<file path="src/rtl/rr_arb_pkg.sv">
// Shared types and default parameters for the round-robin mux-select arbiter.
package rr_arb_pkg;

  typedef enum logic {IDLE, GRANT} rr_state_t;

  localparam int N_CH_DEF     = 4;
  localparam int MAX_HOLD_DEF = 8;
  localparam int CNT_W_DEF    = 16;

endpackage : rr_arb_pkg

</file>
<file path="src/rtl/rr_pick.sv">
// Rotating priority encoder: first set request scanning ptr, ptr+1, ... mod N_CH.
// N_CH must be a power of two so the index wraps by plain truncation.
module rr_pick #(
  parameter int N_CH  = 4,
  parameter int SEL_W = $clog2(N_CH)
) (
  input  logic [N_CH-1:0]  req,
  input  logic [SEL_W-1:0] ptr,
  output logic             any,
  output logic [SEL_W-1:0] idx
);

  logic [SEL_W-1:0] cand;

  // Scan from ptr upward; the first hit wins and later candidates are ignored.
  always_comb begin
    any  = 1'b0;
    idx  = ptr;
    cand = '0;
    for (int i = 0; i < N_CH; i++) begin
      cand = ptr + SEL_W'(i);
      if (!any && req[cand]) begin
        any = 1'b1;
        idx = cand;
      end
    end
  end

endmodule : rr_pick

</file>
<file path="src/rtl/rr_mux_sel_arbiter.sv">
// Round-robin arbiter driving the select of the downstream 4:1 mux.
// Optional per-channel grant statistics are enabled with RR_ARB_STATS_EN.
//
//  state | meaning
//  ------+---------------------------------------------------------------
//  IDLE  | no owner; grant/busy low, sel keeps the last owner's index
//  GRANT | one channel owns the mux path until release or hold timeout
module rr_mux_sel_arbiter
  import rr_arb_pkg::*;
#(
  parameter int N_CH     = N_CH_DEF,
  parameter int MAX_HOLD = MAX_HOLD_DEF,
  parameter int CNT_W    = CNT_W_DEF,
  parameter int SEL_W    = $clog2(N_CH)
) (
  input  logic             clk,
  input  logic             rst_n,
  input  logic [N_CH-1:0]  req,
  input  logic             done,
  output logic [SEL_W-1:0] sel,
  output logic [N_CH-1:0]  grant,
  output logic             busy
`ifdef RR_ARB_STATS_EN
  ,
  output logic [N_CH*CNT_W-1:0] grant_cnt
`endif
);

  // A width of at least one keeps MAX_HOLD=1 legal; the compare is then always true.
  localparam int HOLD_W = (MAX_HOLD > 1) ? $clog2(MAX_HOLD) : 1;

  rr_state_t        state_q, state_d;
  logic [SEL_W-1:0] ptr_q, ptr_d;
  logic [SEL_W-1:0] sel_q, sel_d;
  logic [N_CH-1:0]  grant_q, grant_d;
  logic             busy_q, busy_d;
  logic [HOLD_W-1:0] hold_q, hold_d;

  logic             release_c;
  logic             new_grant;
  logic [SEL_W-1:0] pick_ptr;
  logic             pick_any;
  logic [SEL_W-1:0] pick_idx;

  // In GRANT the encoder already scans from the post-release pointer, so the
  // released owner competes at lowest priority on the same edge.
  assign pick_ptr  = (state_q == GRANT) ? sel_q + SEL_W'(1) : ptr_q;
  assign release_c = ~req[sel_q] | done | (hold_q == HOLD_W'(MAX_HOLD - 1));

  rr_pick #(
    .N_CH  (N_CH),
    .SEL_W (SEL_W)
  ) u_pick (
    .req (req),
    .ptr (pick_ptr),
    .any (pick_any),
    .idx (pick_idx)
  );

  // Next-state and registered-output logic.
  always_comb begin
    state_d   = state_q;
    ptr_d     = ptr_q;
    sel_d     = sel_q;
    grant_d   = grant_q;
    busy_d    = busy_q;
    hold_d    = hold_q;
    new_grant = 1'b0;
    case (state_q)
      IDLE: begin
        if (pick_any) begin
          state_d          = GRANT;
          sel_d            = pick_idx;
          grant_d          = '0;
          grant_d[pick_idx] = 1'b1;
          busy_d           = 1'b1;
          hold_d           = '0;
          new_grant        = 1'b1;
        end
      end
      GRANT: begin
        if (release_c) begin
          ptr_d  = sel_q + SEL_W'(1);
          hold_d = '0;
          if (pick_any) begin
            sel_d             = pick_idx;
            grant_d           = '0;
            grant_d[pick_idx] = 1'b1;
            new_grant         = 1'b1;
          end else begin
            state_d = IDLE;
            grant_d = '0;
            busy_d  = 1'b0;
          end
        end else begin
          hold_d = hold_q + HOLD_W'(1);
        end
      end
      default: begin
        state_d = IDLE;
        grant_d = '0;
        busy_d  = 1'b0;
      end
    endcase
  end

  // State register with synchronous active-low reset.
  always_ff @(posedge clk) begin
    if (!rst_n) begin
      state_q <= IDLE;
      ptr_q   <= '0;
      sel_q   <= '0;
      grant_q <= '0;
      busy_q  <= 1'b0;
      hold_q  <= '0;
    end else begin
      state_q <= state_d;
      ptr_q   <= ptr_d;
      sel_q   <= sel_d;
      grant_q <= grant_d;
      busy_q  <= busy_d;
      hold_q  <= hold_d;
    end
  end

  assign sel   = sel_q;
  assign grant = grant_q;
  assign busy  = busy_q;

`ifdef RR_ARB_STATS_EN
  logic [CNT_W-1:0] cnt_q [N_CH];

  // Saturating per-channel count of new grants, including back-to-back re-grants.
  always_ff @(posedge clk) begin
    if (!rst_n) begin
      for (int i = 0; i < N_CH; i++) cnt_q[i] <= '0;
    end else if (new_grant && (cnt_q[pick_idx] != {CNT_W{1'b1}})) begin
      cnt_q[pick_idx] <= cnt_q[pick_idx] + CNT_W'(1);
    end
  end

  for (genvar g = 0; g < N_CH; g++) begin : g_cnt_out
    assign grant_cnt[g*CNT_W +: CNT_W] = cnt_q[g];
  end
`endif

endmodule : rr_mux_sel_arbiter

</file>
<file path="config.mk">
export PLATFORM = asap7
export DESIGN_NAME = rr_mux_sel_arbiter
export DESIGN_NICKNAME = d
export VERILOG_FILES = /design/src/rtl/rr_arb_pkg.sv /design/src/rtl/rr_pick.sv /design/src/rtl/rr_mux_sel_arbiter.sv
export SDC_FILE = /design/constraint.sdc
export NUM_CORES = 1
export LEC_CHECK = 0
export BUFFER_PORTS_ARGS = -buffer_cell BUFx3_ASAP7_75t_R
export CAP_MARGIN = 15
export CORE_ASPECT_RATIO = 0.8
export CORE_MARGIN = 1
export CORE_UTILIZATION = 35
export CORNER = BC
export DETAILED_ROUTE_END_ITERATION = 8
export PLACE_DENSITY = 0.57
export SLEW_MARGIN = 20
export SYNTH_ARGS = -nofsm -noshare
export SYNTH_HDL_FRONTEND = slang
export SYNTH_SLANG_ARGS = --single-unit
</file>
<file path="constraint.sdc">
# times in ps, capacitances in fF
create_clock -name clk -period 165 [get_ports clk]
set_clock_uncertainty 5 [all_clocks]
set_input_delay 24.75 -clock clk [delete_from_list [all_inputs] [get_ports clk]]
set_output_delay 24.75 -clock clk [all_outputs]
set_load 1 [all_outputs]
</file>
==> results of run 1 <==
## timing repair
item                                    in CTS  in global routing
pin swaps                                   13                  2
setup buffers                                1                  0
endpoints found under the setup margin      10                 10
gates resized for setup                      1                  0
## state kept, by name, summed over array words and instances (netlist names)
| name | flops |
|---|---|
| busy | 1 |
| grant | 4 |
| hold_q | 3 |
| ptr_q | 2 |
| sel | 2 |
| state_q | 1 |
## final timing paths
kind	from	to	slack [ps]	cells after the start
setup reg to reg	sel[1]	sel[0]	-21	4
setup / recovery	sel[1]	sel[0]	-21	4
hold reg to reg	grant[0]	grant[0]	39	2
hold / removal	rst_n	busy	4	2
## layer usage
| metal | wire length [µm] | global-route usage | vias up | part of all wire |
|---|---|---|---|---|
| M3 | 98 | 0.09220 | 53 | 0.42 |
| M5 | 5 | 0.01557 | 0 | 0.022 |
| M1 | - | - | 395 | - |
| M4 | 21 | 0.02477 | 9 | 0.091 |
| M7 | 0 | 0 | - | 0 |
| M2 | 106 | 0.1313 | 505 | 0.46 |
| M6 | 0 | 0 | 0 | 0 |
## cell families (layout without fill, tap and decap cells)
family                   after synthesis  in the layout  share of synthesized area
AO/OA/AOI/OAI                         33             33                     0.3329
AND/OR/NAND/NOR                       24             24                     0.2005
buffers and inverters                 17             50                    0.08575
flip-flops                            13             13                     0.3279
XOR/XNOR                               3              3                    0.04161
adder cells (fa/ha/maj)                1              1                    0.01135
## final cells by class
class | instances | area (µm²) | area share
Inverter | 14 | 0.6415 | 0.04175
Timing Repair Buffer | 32 | 2.799 | 0.1822
Tap cell | 36 | 1.050 | 0.06831
Clock buffer | 4 | 0.2916 | 0.01898
Multi-Input combinational cell | 61 | 6.780 | 0.4412
Sequential cell | 13 | 3.805 | 0.2476
## synth_stat cells, types with 2 or more instances
| master | count |
|---|---|
| OR3x1_ASAP7_75t_R | 2 |
| AO21x1_ASAP7_75t_R | 11 |
| XNOR2x2_ASAP7_75t_R | 2 |
| NAND2x1_ASAP7_75t_R | 6 |
| OA21x2_ASAP7_75t_R | 2 |
| AO221x1_ASAP7_75t_R | 2 |
| OA211x2_ASAP7_75t_R | 5 |
| AND2x2_ASAP7_75t_R | 5 |
| AO32x1_ASAP7_75t_R | 4 |
| NOR2x1_ASAP7_75t_R | 2 |
| INVx1_ASAP7_75t_R | 13 |
| AOI21x1_ASAP7_75t_R | 3 |
| DFFHQNx1_ASAP7_75t_R | 13 |
| BUFx6f_ASAP7_75t_R | 2 |
| AOI211x1_ASAP7_75t_R | 3 |
## worst reg2reg max path, delay by kind of cell (launching register included)
kind	cells	stage delay, ps
flops	1	50
compound gates	3	84
simple gates	1	46
## power breakdown
group          leakage (nW)  internal, mW  switching, mW
clock network         0.174        0.0323         0.0421
registers              2.13         0.138         0.0106
logic                  7.37        0.0834         0.0636
total                  9.67         0.253          0.116
==> results.txt, run 1 <==
The run finished, with violations left. The checks that failed: negative setup slack. The fraction of the cycle the final worst path needs was 1.129; the source-to-sink clock delay at the later pin of the worst-skew pair was 32 ps.

The min-delay analysis places its worst path in the category in2reg. After detailed routing, the average wire length per cell comes to 1.450 µm. The maximum resistive drop on vdd was 4.330 mV; the initial cell density of the core was 0.3734. For this design the ratio of total power to cell area is 24060 nW/µm². The prevailing post-synth register cell was DFFHQNx1_ASAP7_75t_R. Across all hold checks on the routed design, the worst slack comes to 3.864 ps. Synthesis handed over a netlist of 91 instances. Measured along the y axis, the die boundary spans 7.140 µm. For the reported max-cap violation count, the log shows 0.

The run gives 3 as the total CTS buffers. STA classifies the critical path endpoint as a register. Once detail routing completed, the nets flagged for antenna violations numbered 0. The tools report the post-detailed-route DRC marker count as 0. Together, buffers and inverters on the worst path number 0. The number of diodes came out at 0.

Setup repair after global routing could not meet its margin everywhere. Cell type with the highest aggregate area in the netlist: DFFHQNx1_ASAP7_75t_R. The total count of max-transition violations in the final report is 0.

For this design the top-level I/O count stands at 14. Shortest clock period the worst path allows after layout: 186.2 ps. TritonCTS built the clock tree.

The wire-length estimate of the detail-placed layout is 188.5 µm. After floorplanning, the core was sized to cover 30.97 µm². In this run the tool buffered the top-level ports with 13 buffer cells. In this run, placement finished with an instance count of 155. The congestion estimate from routability-driven global placement came to 0.4643.

The total number of nets in the final design was 132; the number of buffers inserted for hold repair after clock tree synthesis was 0. The share of synthesized flip-flops with an asynchronous set or reset is 0, and the relative area change from synthesis to final layout is 32.91%. Post-synthesis cell type count: 31. After the flow finishes, the layout carries non-filler instances totaling 160. Peak fanout along the critical path: 6.

For the area after detailed placement, the log shows 14.97 µm². The signal on the critical path passes through OA211x2 > OR5x2 > AO21x1 > OA211x2. Each instance of the synthesized netlist takes up on average 0.1271 µm². The static leakage power was 9.675 nW.

When the netlist entered floorplanning its net count stood at 98. The top cell types in the final layout, fill and taps aside, are 32 x BUFx3_ASAP7_75t_R, 12 x INVx1_ASAP7_75t_R, 12 x DFFHQNx1_ASAP7_75t_R. The overall overflow remaining after global route came out at 0. The logs give 1 for the maximum level of the CTS H-tree and 4 for the length of the first detailed-routing pass in iterations. The total chip power came out at 0.3698 mW. The fraction of synthesized cell area taken by the top area cell type was 0.3279; the routed wire length was 232 µm. The worst setup path is of the reg2reg kind. The final-report hold violation count was 0; the number of storage elements in the synthesis netlist was 13. For the normalized max-slew margin, the log shows 0.8773.

The most frequent cell on the critical path is OA211x2_ASAP7_75t_R. By area the synthesized netlist is led by DFFHQNx1_ASAP7_75t_R 33%, AO21x1_ASAP7_75t_R 8.3%, OA211x2_ASAP7_75t_R 5.0%, INVx1_ASAP7_75t_R 4.9%, AOI211x1_ASAP7_75t_R 4.5%. The die outline width was 8.425 µm; the critical path required time was 190 ps. The overall track demand over capacity in global routing was 0.05347.

On the worst path, the slowest cell contributes a delay of 50 ps. Data arrives at the worst endpoint at 211 ps. The synthesis warning total came out at 1.

The number of global-route vias before repair was 904; the violation count after the first detailed-routing iteration was 36. The floorplan has 18 rows. In this run the clock root is driven by a BUFx2_ASAP7_75t_R. The ratio of cells with drive above 1 in the final layout is 0.4919, and the summed instance area of the synthesized netlist is 11.56 µm².

Clock tree synthesis found a total of 13 sinks. The first global-routing pass estimated 400 µm of wire. The library cell used most frequently in the layout, excluding fill and tap cells, is BUFx3_ASAP7_75t_R. After filler insertion, the fill cell instance count of the layout stands at 163.

The final design instance area without fill came out at 15.37 µm². For the final standard cell utilization of the core, the log shows 0.4962. For the pin with the worst max-slew slack, the measured transition is 39.26 ps. The clock passes through at most 2 buffers. The clock-pin slew of the registers on the worst-case setup and hold paths is 18 ps. Setup violations remaining at the end of the flow were counted as 10. The logs give -145.2 ps for the total negative slack for setup checks and 60.15 µm² for the total die area. Static timing analysis puts the maximum clock frequency at 5.370 GHz. The cell class contributing the biggest share of worst-path delay is compound AO/OA/AOI/OAI gates. The share of the yosys chip area belonging to registers is 0.3279. Entering global routing, the biggest net connects 8 pins.

The run gives -21.23 ps as the setup slack after layout. Before CTS, the worst setup slack after placement is -29.16 ps. Detail-routed via count per cell: 6.013. The final route contains 962 vias. The critical path's slowest cell is DFFHQNx1_ASAP7_75t_R.

The worst setup path is launched from a register.
Power figures use the tool's default switching activity.
==> inputs of run 2 (changes only) <==
--- a/config.mk
+++ b/config.mk
@@ -13,6 +13,8 @@
 export CORNER = BC
 export DETAILED_ROUTE_END_ITERATION = 8
 export PLACE_DENSITY = 0.57
+export RECOVER_POWER = 50
+export SETUP_SLACK_MARGIN = 10.0
 export SLEW_MARGIN = 20
 export SYNTH_ARGS = -nofsm -noshare
 export SYNTH_HDL_FRONTEND = slang
==> run 2 against run 1 <==
The flow still finishes with violations (negative setup slack). Via count down 1.6%. Wire length down 5.2%. Critical path depth unchanged. Final cell count up 0.63%. Register-to-register slack about the same. Clock power down 3.4%. Clock-buffer cell count unchanged. Maximum frequency up 0.14%. Combinational power down 3%. Sequential share of layout area down 0.14 points. Worst setup slack better by 0.25 ps. Utilization up 0.28 points. Critical endpoint unchanged. Largest power group unchanged.
==> results.txt, run 2 (same netlist as run 1, synthesis figures left out) <==
The logs give 13 (unchanged) for the clock net sink count and 31 ps (about the same) for the source-to-sink clock delay at the later pin of the worst-skew pair. The shortest clock period the worst path allows after layout was 186.0 ps (-0.2547 ps); the length of the first detailed-routing pass in iterations was 2 (-2). The clock-pin slew of the registers on the worst-case setup and hold paths was 17 ps (about the same); the violation count after the first detailed-routing iteration was 34 (-5.6%). For the number of diodes, the log shows 0 (unchanged). The run gives 0 (unchanged) as the number of buffers inserted for hold repair after clock tree synthesis. The core box area was 30.97 µm² (unchanged); the maximum resistive drop on vdd was 4.108 mV (-5.1%).

The run gives 0 (unchanged) as the overall overflow remaining after global route. Type of element capturing the critical path: a register. The tools report the worst-case setup slack after placement as -28.54 ps (+0.6129 ps). The peak fanout along the critical path was 6 (unchanged).

The run gives 0 (-1) as the post-CTS setup repair buffer count. The run gives 0.3734 (unchanged) as the initial cell density of the core. Maximum frequency from static timing analysis: 5.377 GHz (+0.14%). The flip-flop count of the largest register, all copies and words added was 4 (unchanged); the final design instance area without fill was 15.45 µm² (+0.57%).

The fraction of power consumed by sequential logic was 0.409 (+0.008); the number of global-route vias before repair was 889 (-1.7%). The flow ran to the end, but the final reports show violations. For the largest net degree at the start of global routing, the log shows 8 (unchanged). The run gives 0.1124 mW (-3.4%) as the switching component of the power. The reported max-cap violation count was 0 (unchanged). Cell count after placement: 157 (+1.3%).

Worst-case hold slack: 4.554 ps (+0.6909 ps). The proportion of total power due to net switching was 0.3096 (-0.004979); the number of input and output port buffers inserted was 13 (unchanged). Compared with the post-synthesis result, the final layout area differs by 33.67%.

The tools report the final-report hold violation count as 0 (unchanged). The cell internal power dissipation was 0.2506 mW (-1.1%). The maximum level of the CTS H-tree was 1 (unchanged).

Setup repair after global routing could not meet its margin everywhere. The number of inserted filler cells in the final layout is 169 (+3.7%). Maximum clock path buffer count: 2 (unchanged). The fraction of the cycle the final worst path needs came out at 1.127 (-0.001544).

The normalized max-slew margin was 0.8798 (+0.002513). The checks that failed: negative setup slack. Wire length of the first global-routing pass: 371 µm (-7.2%).

The overall track demand over capacity in global routing was 0.04966 (-0.003806). Die outline width: 8.425 µm (unchanged). The HPWL after detailed placement was 186.9 µm (-0.85%); the row count was 18 (unchanged). The routed wire length came out at 220 µm (-5.2%).

The critical path is of the reg2reg type. The tools report the final standard cell utilization of the core as 0.4991 (+0.002824). The setup slack after layout was -20.98 ps (+0.2547 ps); the transition at the pin with the smallest max-transition slack was 38.46 ps (-0.8040 ps). The most common cell after layout, fill and taps aside was BUFx3_ASAP7_75t_R. TritonCTS built the clock tree. Post-route non-filler standard cell count: 161 (+0.63%). Post-detailed-route DRC marker count: 0 (unchanged). The count of nets left with antenna violations after detail routing was 0 (unchanged). The total number of vias was 947 (-1.6%); the ratio of cells with drive above 1 in the final layout was 0.4960 (+0.004065). The data arrival time at the worst-slack endpoint came out at 210 ps (about the same). The total CTS buffers was 3 (unchanged). STA classifies the critical path startpoint as a register.

The number of I/O pins is 14 (unchanged). In the layout the commonest cells are 28 x BUFx3_ASAP7_75t_R, 12 x INVx1_ASAP7_75t_R, 12 x DFFHQNx1_ASAP7_75t_R. The run gives 15.21 µm² (+1.6%) as the area after detailed placement. For the combinational share of power, the log shows 0.393 (-0.005). The total die area was 60.15 µm² (unchanged). Total count of max-transition violations in the final report: 0 (unchanged).

Total number of nets in the final design: 133 (+0.76%). The tightest min-delay check is of the in2reg type. The height of the chip works out to 7.140 µm (unchanged). The tree is rooted in a BUFx2_ASAP7_75t_R. The detail-routed via count per cell works out to 5.882 (-2.2%). The critical path required time is 189 ps (about the same). The final setup violation count was 10 (unchanged); the power density over the cells was 23490 nW/µm² (-2.4%).

Routed length per instance: 1.366 µm (-5.8%). The logs give 0.4627 (-0.34%) for the placer's final routability congestion estimate and 0.198 (-0.003) for the part of the total power dissipated in the clock network. The run gives 9.694 nW (+0.20%) as the static leakage power.
[run 2: changes by cell type in the layout (fill, tap and decap cells not counted)]
| cell | change |
|---|---|
| BUFx2_ASAP7_75t_R | +4 |
| BUFx3_ASAP7_75t_R | -4 |
| BUFx6f_ASAP7_75t_R | +1 |
[run 2: final timing paths]
| check | startpoint | cells after the start | to | slack, ps |
|---|---|---|---|---|
| worst max-delay path | sel[1] | 4 | sel[0] | -21 |
| worst min-delay path | rst_n | 2 | busy | 5 |
| worst max register to register | sel[1] | 4 | sel[0] | -21 |
| worst min register to register | grant[1] | 2 | grant[1] | 39 |
[run 2: stage by stage]
stage | TNS, ps | total power, mW
2_1_floorplan | -129.2 | 0.2521
3_3_place_gp | -220.0 | 0.2959
3_5_place_dp | -222.1 | 0.2965
4_1_cts | -139.4 | 0.3659
5_1_grt | -187.5 | 0.3745
6_report | -145.7 | 0.3631
[run 2: routing by layer]
metal  up-vias  track usage  wire length [µm]
M7           -            0                 0
M6           0            0                 0
M5           0      0.01853                 6
M4           9      0.02335                18
M3          43      0.08729                98
M2         498       0.1165                97
M1         397            -                 -
[run 2: power groups by stage]
stage                     clock [mW]  sequential [mW]  combinational [mW]
after detailed placement           0            0.152               0.144
after global routing          0.0767            0.149               0.149
after floorplan                    0            0.149               0.103
final                         0.0719            0.148               0.143
after CTS                     0.0728            0.148               0.145
after global placement             0            0.152               0.144
[run 2: layout make-up]
cell class              count  area, µm²  share of cell area
clock buffers               4     0.2916             0.01887
inverters                  14     0.6415             0.04151
multi-input cells          61      6.780              0.4387
flip-flops and latches     13      3.805              0.2462
well taps                  36      1.050             0.06792
repair buffers             33      2.887              0.1868
[run 2: repair_timing]
action	CTS	global route
setup endpoints to repair	11	11
resized for setup	1	0
pin swaps	2	4
[run 2: critical path, stage by stage (launching register included)]
cell	delay, ps
DFFHQNx1_ASAP7_75t_R	51
OA211x2_ASAP7_75t_R	39
OR5x2_ASAP7_75t_R	46
AO21x1_ASAP7_75t_R	18
OA211x2_ASAP7_75t_R	25
==> inputs of run 3 (changes only) <==
--- a/config.mk
+++ b/config.mk
@@ -5,7 +5,7 @@
 export SDC_FILE = /design/constraint.sdc
 export NUM_CORES = 1
 export LEC_CHECK = 0
-export BUFFER_PORTS_ARGS = -buffer_cell BUFx3_ASAP7_75t_R
+export BUFFER_PORTS_ARGS = -buffer_cell BUFx2_ASAP7_75t_R
 export CAP_MARGIN = 15
 export CORE_ASPECT_RATIO = 0.8
 export CORE_MARGIN = 1
@@ -15,6 +15,7 @@
 export PLACE_DENSITY = 0.57
 export RECOVER_POWER = 50
 export SETUP_SLACK_MARGIN = 10.0
+export SKIP_CTS_REPAIR_TIMING = 1
 export SLEW_MARGIN = 20
 export SYNTH_ARGS = -nofsm -noshare
 export SYNTH_HDL_FRONTEND = slang
==> constraint.sdc (replaced) <==
# times in ps, capacitances in fF
create_clock -name clk -period 150 [get_ports clk]
set_clock_uncertainty 5 [all_clocks]
set_input_delay 22.5 -clock clk [delete_from_list [all_inputs] [get_ports clk]]
set_output_delay 22.5 -clock clk [all_outputs]
set_load 1 [all_outputs]
==> run 3 against run 2 <==
The run still ends with negative setup slack unresolved. Final cell count grew 1.2%. Sequential share of layout area shrank 0.069 points. Flip-flop and latch count is the same. Clock-buffer cell count is the same. Combinational power grew 9.8%. Global-route usage is essentially flat. Power grew 9.9%. Critical path type unchanged. Highest routed layer unchanged.
==> results.txt, run 3 (same netlist as run 1, synthesis figures left out) <==
The HPWL after detailed placement was 189.8 µm (+1.6%); the maximum level of the CTS H-tree was 1 (unchanged). The flip-flop count of the largest register, all copies and words added was 4 (unchanged); the source-to-sink clock delay at the later pin of the worst-skew pair was 31 ps (about the same). The tools report the length of the first detailed-routing pass in iterations as 4 (+2). The fraction of the cycle the final worst path needs is 1.242 (+0.1153), and the number of global-route vias before repair is 919 (+3.4%). The path category of the worst min-delay check was in2reg. The tools report the critical path required time as 174 ps (-15 ps). Most frequent cell on the critical path: OA211x2_ASAP7_75t_R. TritonCTS built the clock tree.

From synthesis to final layout, the design area changed by 34.05%. The height of the chip works out to 7.140 µm (unchanged). The cell class contributing the biggest share of worst-path delay is compound AO/OA/AOI/OAI gates.

The total number of nets in the final design came out at 135 (+1.5%). The cell count after placement was 159 (+1.3%). The ratio of cells with drive above 1 in the final layout came out at 0.5039 (+0.007937). The count of nets left with antenna violations after detail routing was 0 (unchanged). The logs give 0.4711 (+1.8%) for the placer's final routability congestion estimate and 11 (+1) for the final setup violation count.

The total CTS buffers was 3 (unchanged); the routed length per instance was 1.380 µm (+1.0%). The total die area came out at 60.15 µm² (unchanged). For the initial cell density of the core, the log shows 0.3734 (unchanged). The logs give 0.393 (about the same) for the combinational share of power and 0.408 (about the same) for the fraction of power consumed by sequential logic. The final standard cell utilization of the core came out at 0.5005 (+0.001413). STA classifies the critical path startpoint as a register.

The area after detailed placement is 15.19 µm² (about the same), and the row count is 18 (unchanged). The number of I/O pins was 14 (unchanged). The post-detailed-route DRC marker count was 0 (unchanged); the post-route non-filler standard cell count was 163 (+1.2%). The shortest clock period the worst path allows after layout works out to 186.4 ps (+0.3893 ps).

The logs give 0 (unchanged) for the number of diodes and 9.626 nW (-0.70%) for the static leakage power. The violation count after the first detailed-routing iteration came out at 15 (-56%). The checks that failed: negative setup slack.

Traced cell by cell, the critical path runs through OA211x2 > OR5x2 > AO21x1 > OA211x2. The run gives 30.97 µm² (unchanged) as the core box area. STA classifies the critical path endpoint as a register.

The flow ran to the end, but the final reports show violations. The combined buffer and inverter count along the critical path is 0 (unchanged), and the total negative slack for setup checks is -293.9 ps (-148.2 ps). The normalized max-slew margin was 0.8795 (about the same). The critical path is of the reg2reg type. The tools report the maximum resistive drop on vdd as 5.531 mV (+35%). The peak fanout along the critical path works out to 6 (unchanged).

Leaving out fill and tap cells, the most frequent cell in the layout is BUFx3_ASAP7_75t_R. The final-report hold violation count came out at 0 (unchanged). The routed wire length came out at 225 µm (+2.3%).

The clock net sink count is 13 (unchanged), and the clock-pin slew of the registers on the worst-case setup and hold paths is 18 ps (about the same). In the layout the commonest cells are 21 x BUFx3_ASAP7_75t_R, 17 x BUFx2_ASAP7_75t_R, 12 x INVx1_ASAP7_75t_R, 12 x DFFHQNx1_ASAP7_75t_R, 11 x AO21x1_ASAP7_75t_R. The maximum cell stage delay along the critical path was 51 ps (about the same); the largest net degree at the start of global routing was 8 (unchanged). The logs give 0.1242 mW (+11%) for the switching component of the power and 0.2748 mW (+9.6%) for the cell internal power dissipation. The tools report the number of inserted filler cells in the final layout as 170 (+0.59%).

The data arrival time at the worst-slack endpoint is 210 ps (about the same), and the part of the total power dissipated in the clock network is 0.200 (+0.002). The transition at the pin with the smallest max-transition slack is 38.57 ps (+0.1086 ps), and the die outline width is 8.425 µm (unchanged). The detail-routed via count per cell is 5.957 (+1.3%), and the overall track demand over capacity in global routing is 0.05002 (+0.0003591). Setup slack after layout: -36.37 ps (-15.39 ps). The tools report the reported max-cap violation count as 0 (unchanged). The number of input and output port buffers inserted came out at 13 (unchanged). The proportion of total power due to net switching works out to 0.3113 (+0.001677). The overall overflow remaining after global route was 0 (unchanged). Setup repair after global routing could not meet its margin everywhere. In this run the clock root is driven by a BUFx2_ASAP7_75t_R. Power density over the cells: 25750 nW/µm² (+9.6%). For this design, the slowest cell found on the critical path is DFFHQNx1_ASAP7_75t_R. For the worst-case setup slack after placement, the log shows -43.16 ps (-14.61 ps). Maximum frequency from static timing analysis: 5.366 GHz (-0.21%). The maximum clock path buffer count was 2 (unchanged). The total count of max-transition violations in the final report came out at 0 (unchanged). The logs give 15.50 µm² (+0.28%) for the final design instance area without fill and 380 µm (+2.4%) for the wire length of the first global-routing pass. The run gives 971 (+2.5%) as the total number of vias.
==> run 3: worst paths after layout <==
path | start | slack [ps] | cells past startpoint | to
min reg2reg | grant[0] | 39 | 2 | grant[0]
min | rst_n | 5 | 2 | busy
max | sel[1] | -36 | 4 | sel[0]
max reg2reg | sel[1] | -36 | 4 | sel[0]
==> run 3: power groups by stage <==
| stage | registers [mW] | logic, mW | clock network (mW) |
|---|---|---|---|
| 2_1_floorplan | 0.164 | 0.113 | 0 |
| 3_3_place_gp | 0.167 | 0.157 | 0 |
| 3_5_place_dp | 0.167 | 0.157 | 0 |
| 4_1_cts | 0.162 | 0.157 | 0.0806 |
| 5_1_grt | 0.163 | 0.164 | 0.0846 |
| 6_report | 0.163 | 0.157 | 0.0796 |
==> run 3: metal layers <==
layer | GRT usage | wire (µm)
M7 | 0 | 0
M6 | 0 | 0
M5 | 0.008154 | 5
M4 | 0.02689 | 21
M3 | 0.08893 | 97
M2 | 0.1221 | 101
==> run 3: layout make-up <==
cell class	instances	area, µm²	area share
Sequential cell	13	3.805	0.2455
Multi-Input combinational cell	61	6.780	0.4374
Inverter	14	0.6415	0.04139
Clock buffer	4	0.2916	0.01881
Tap cell	36	1.050	0.06773
Timing Repair Buffer	35	2.931	0.1891
==> run 3: stage by stage <==
stage	total power, mW	hold slack, ps
after global routing	0.4115	4.841
after global placement	0.3233	38.11
after floorplan	0.2774	20.45
after detailed placement	0.3235	38.85
final	0.3990	5.084
after CTS	0.3999	4.943
==> run 3: worst reg2reg max path: cells and delay by family, from the launching register on <==
family	cells	stage delay, ps
AOI/OAI and AO/OA	3	84
and+or+nand+nor	1	46
DFF	1	51
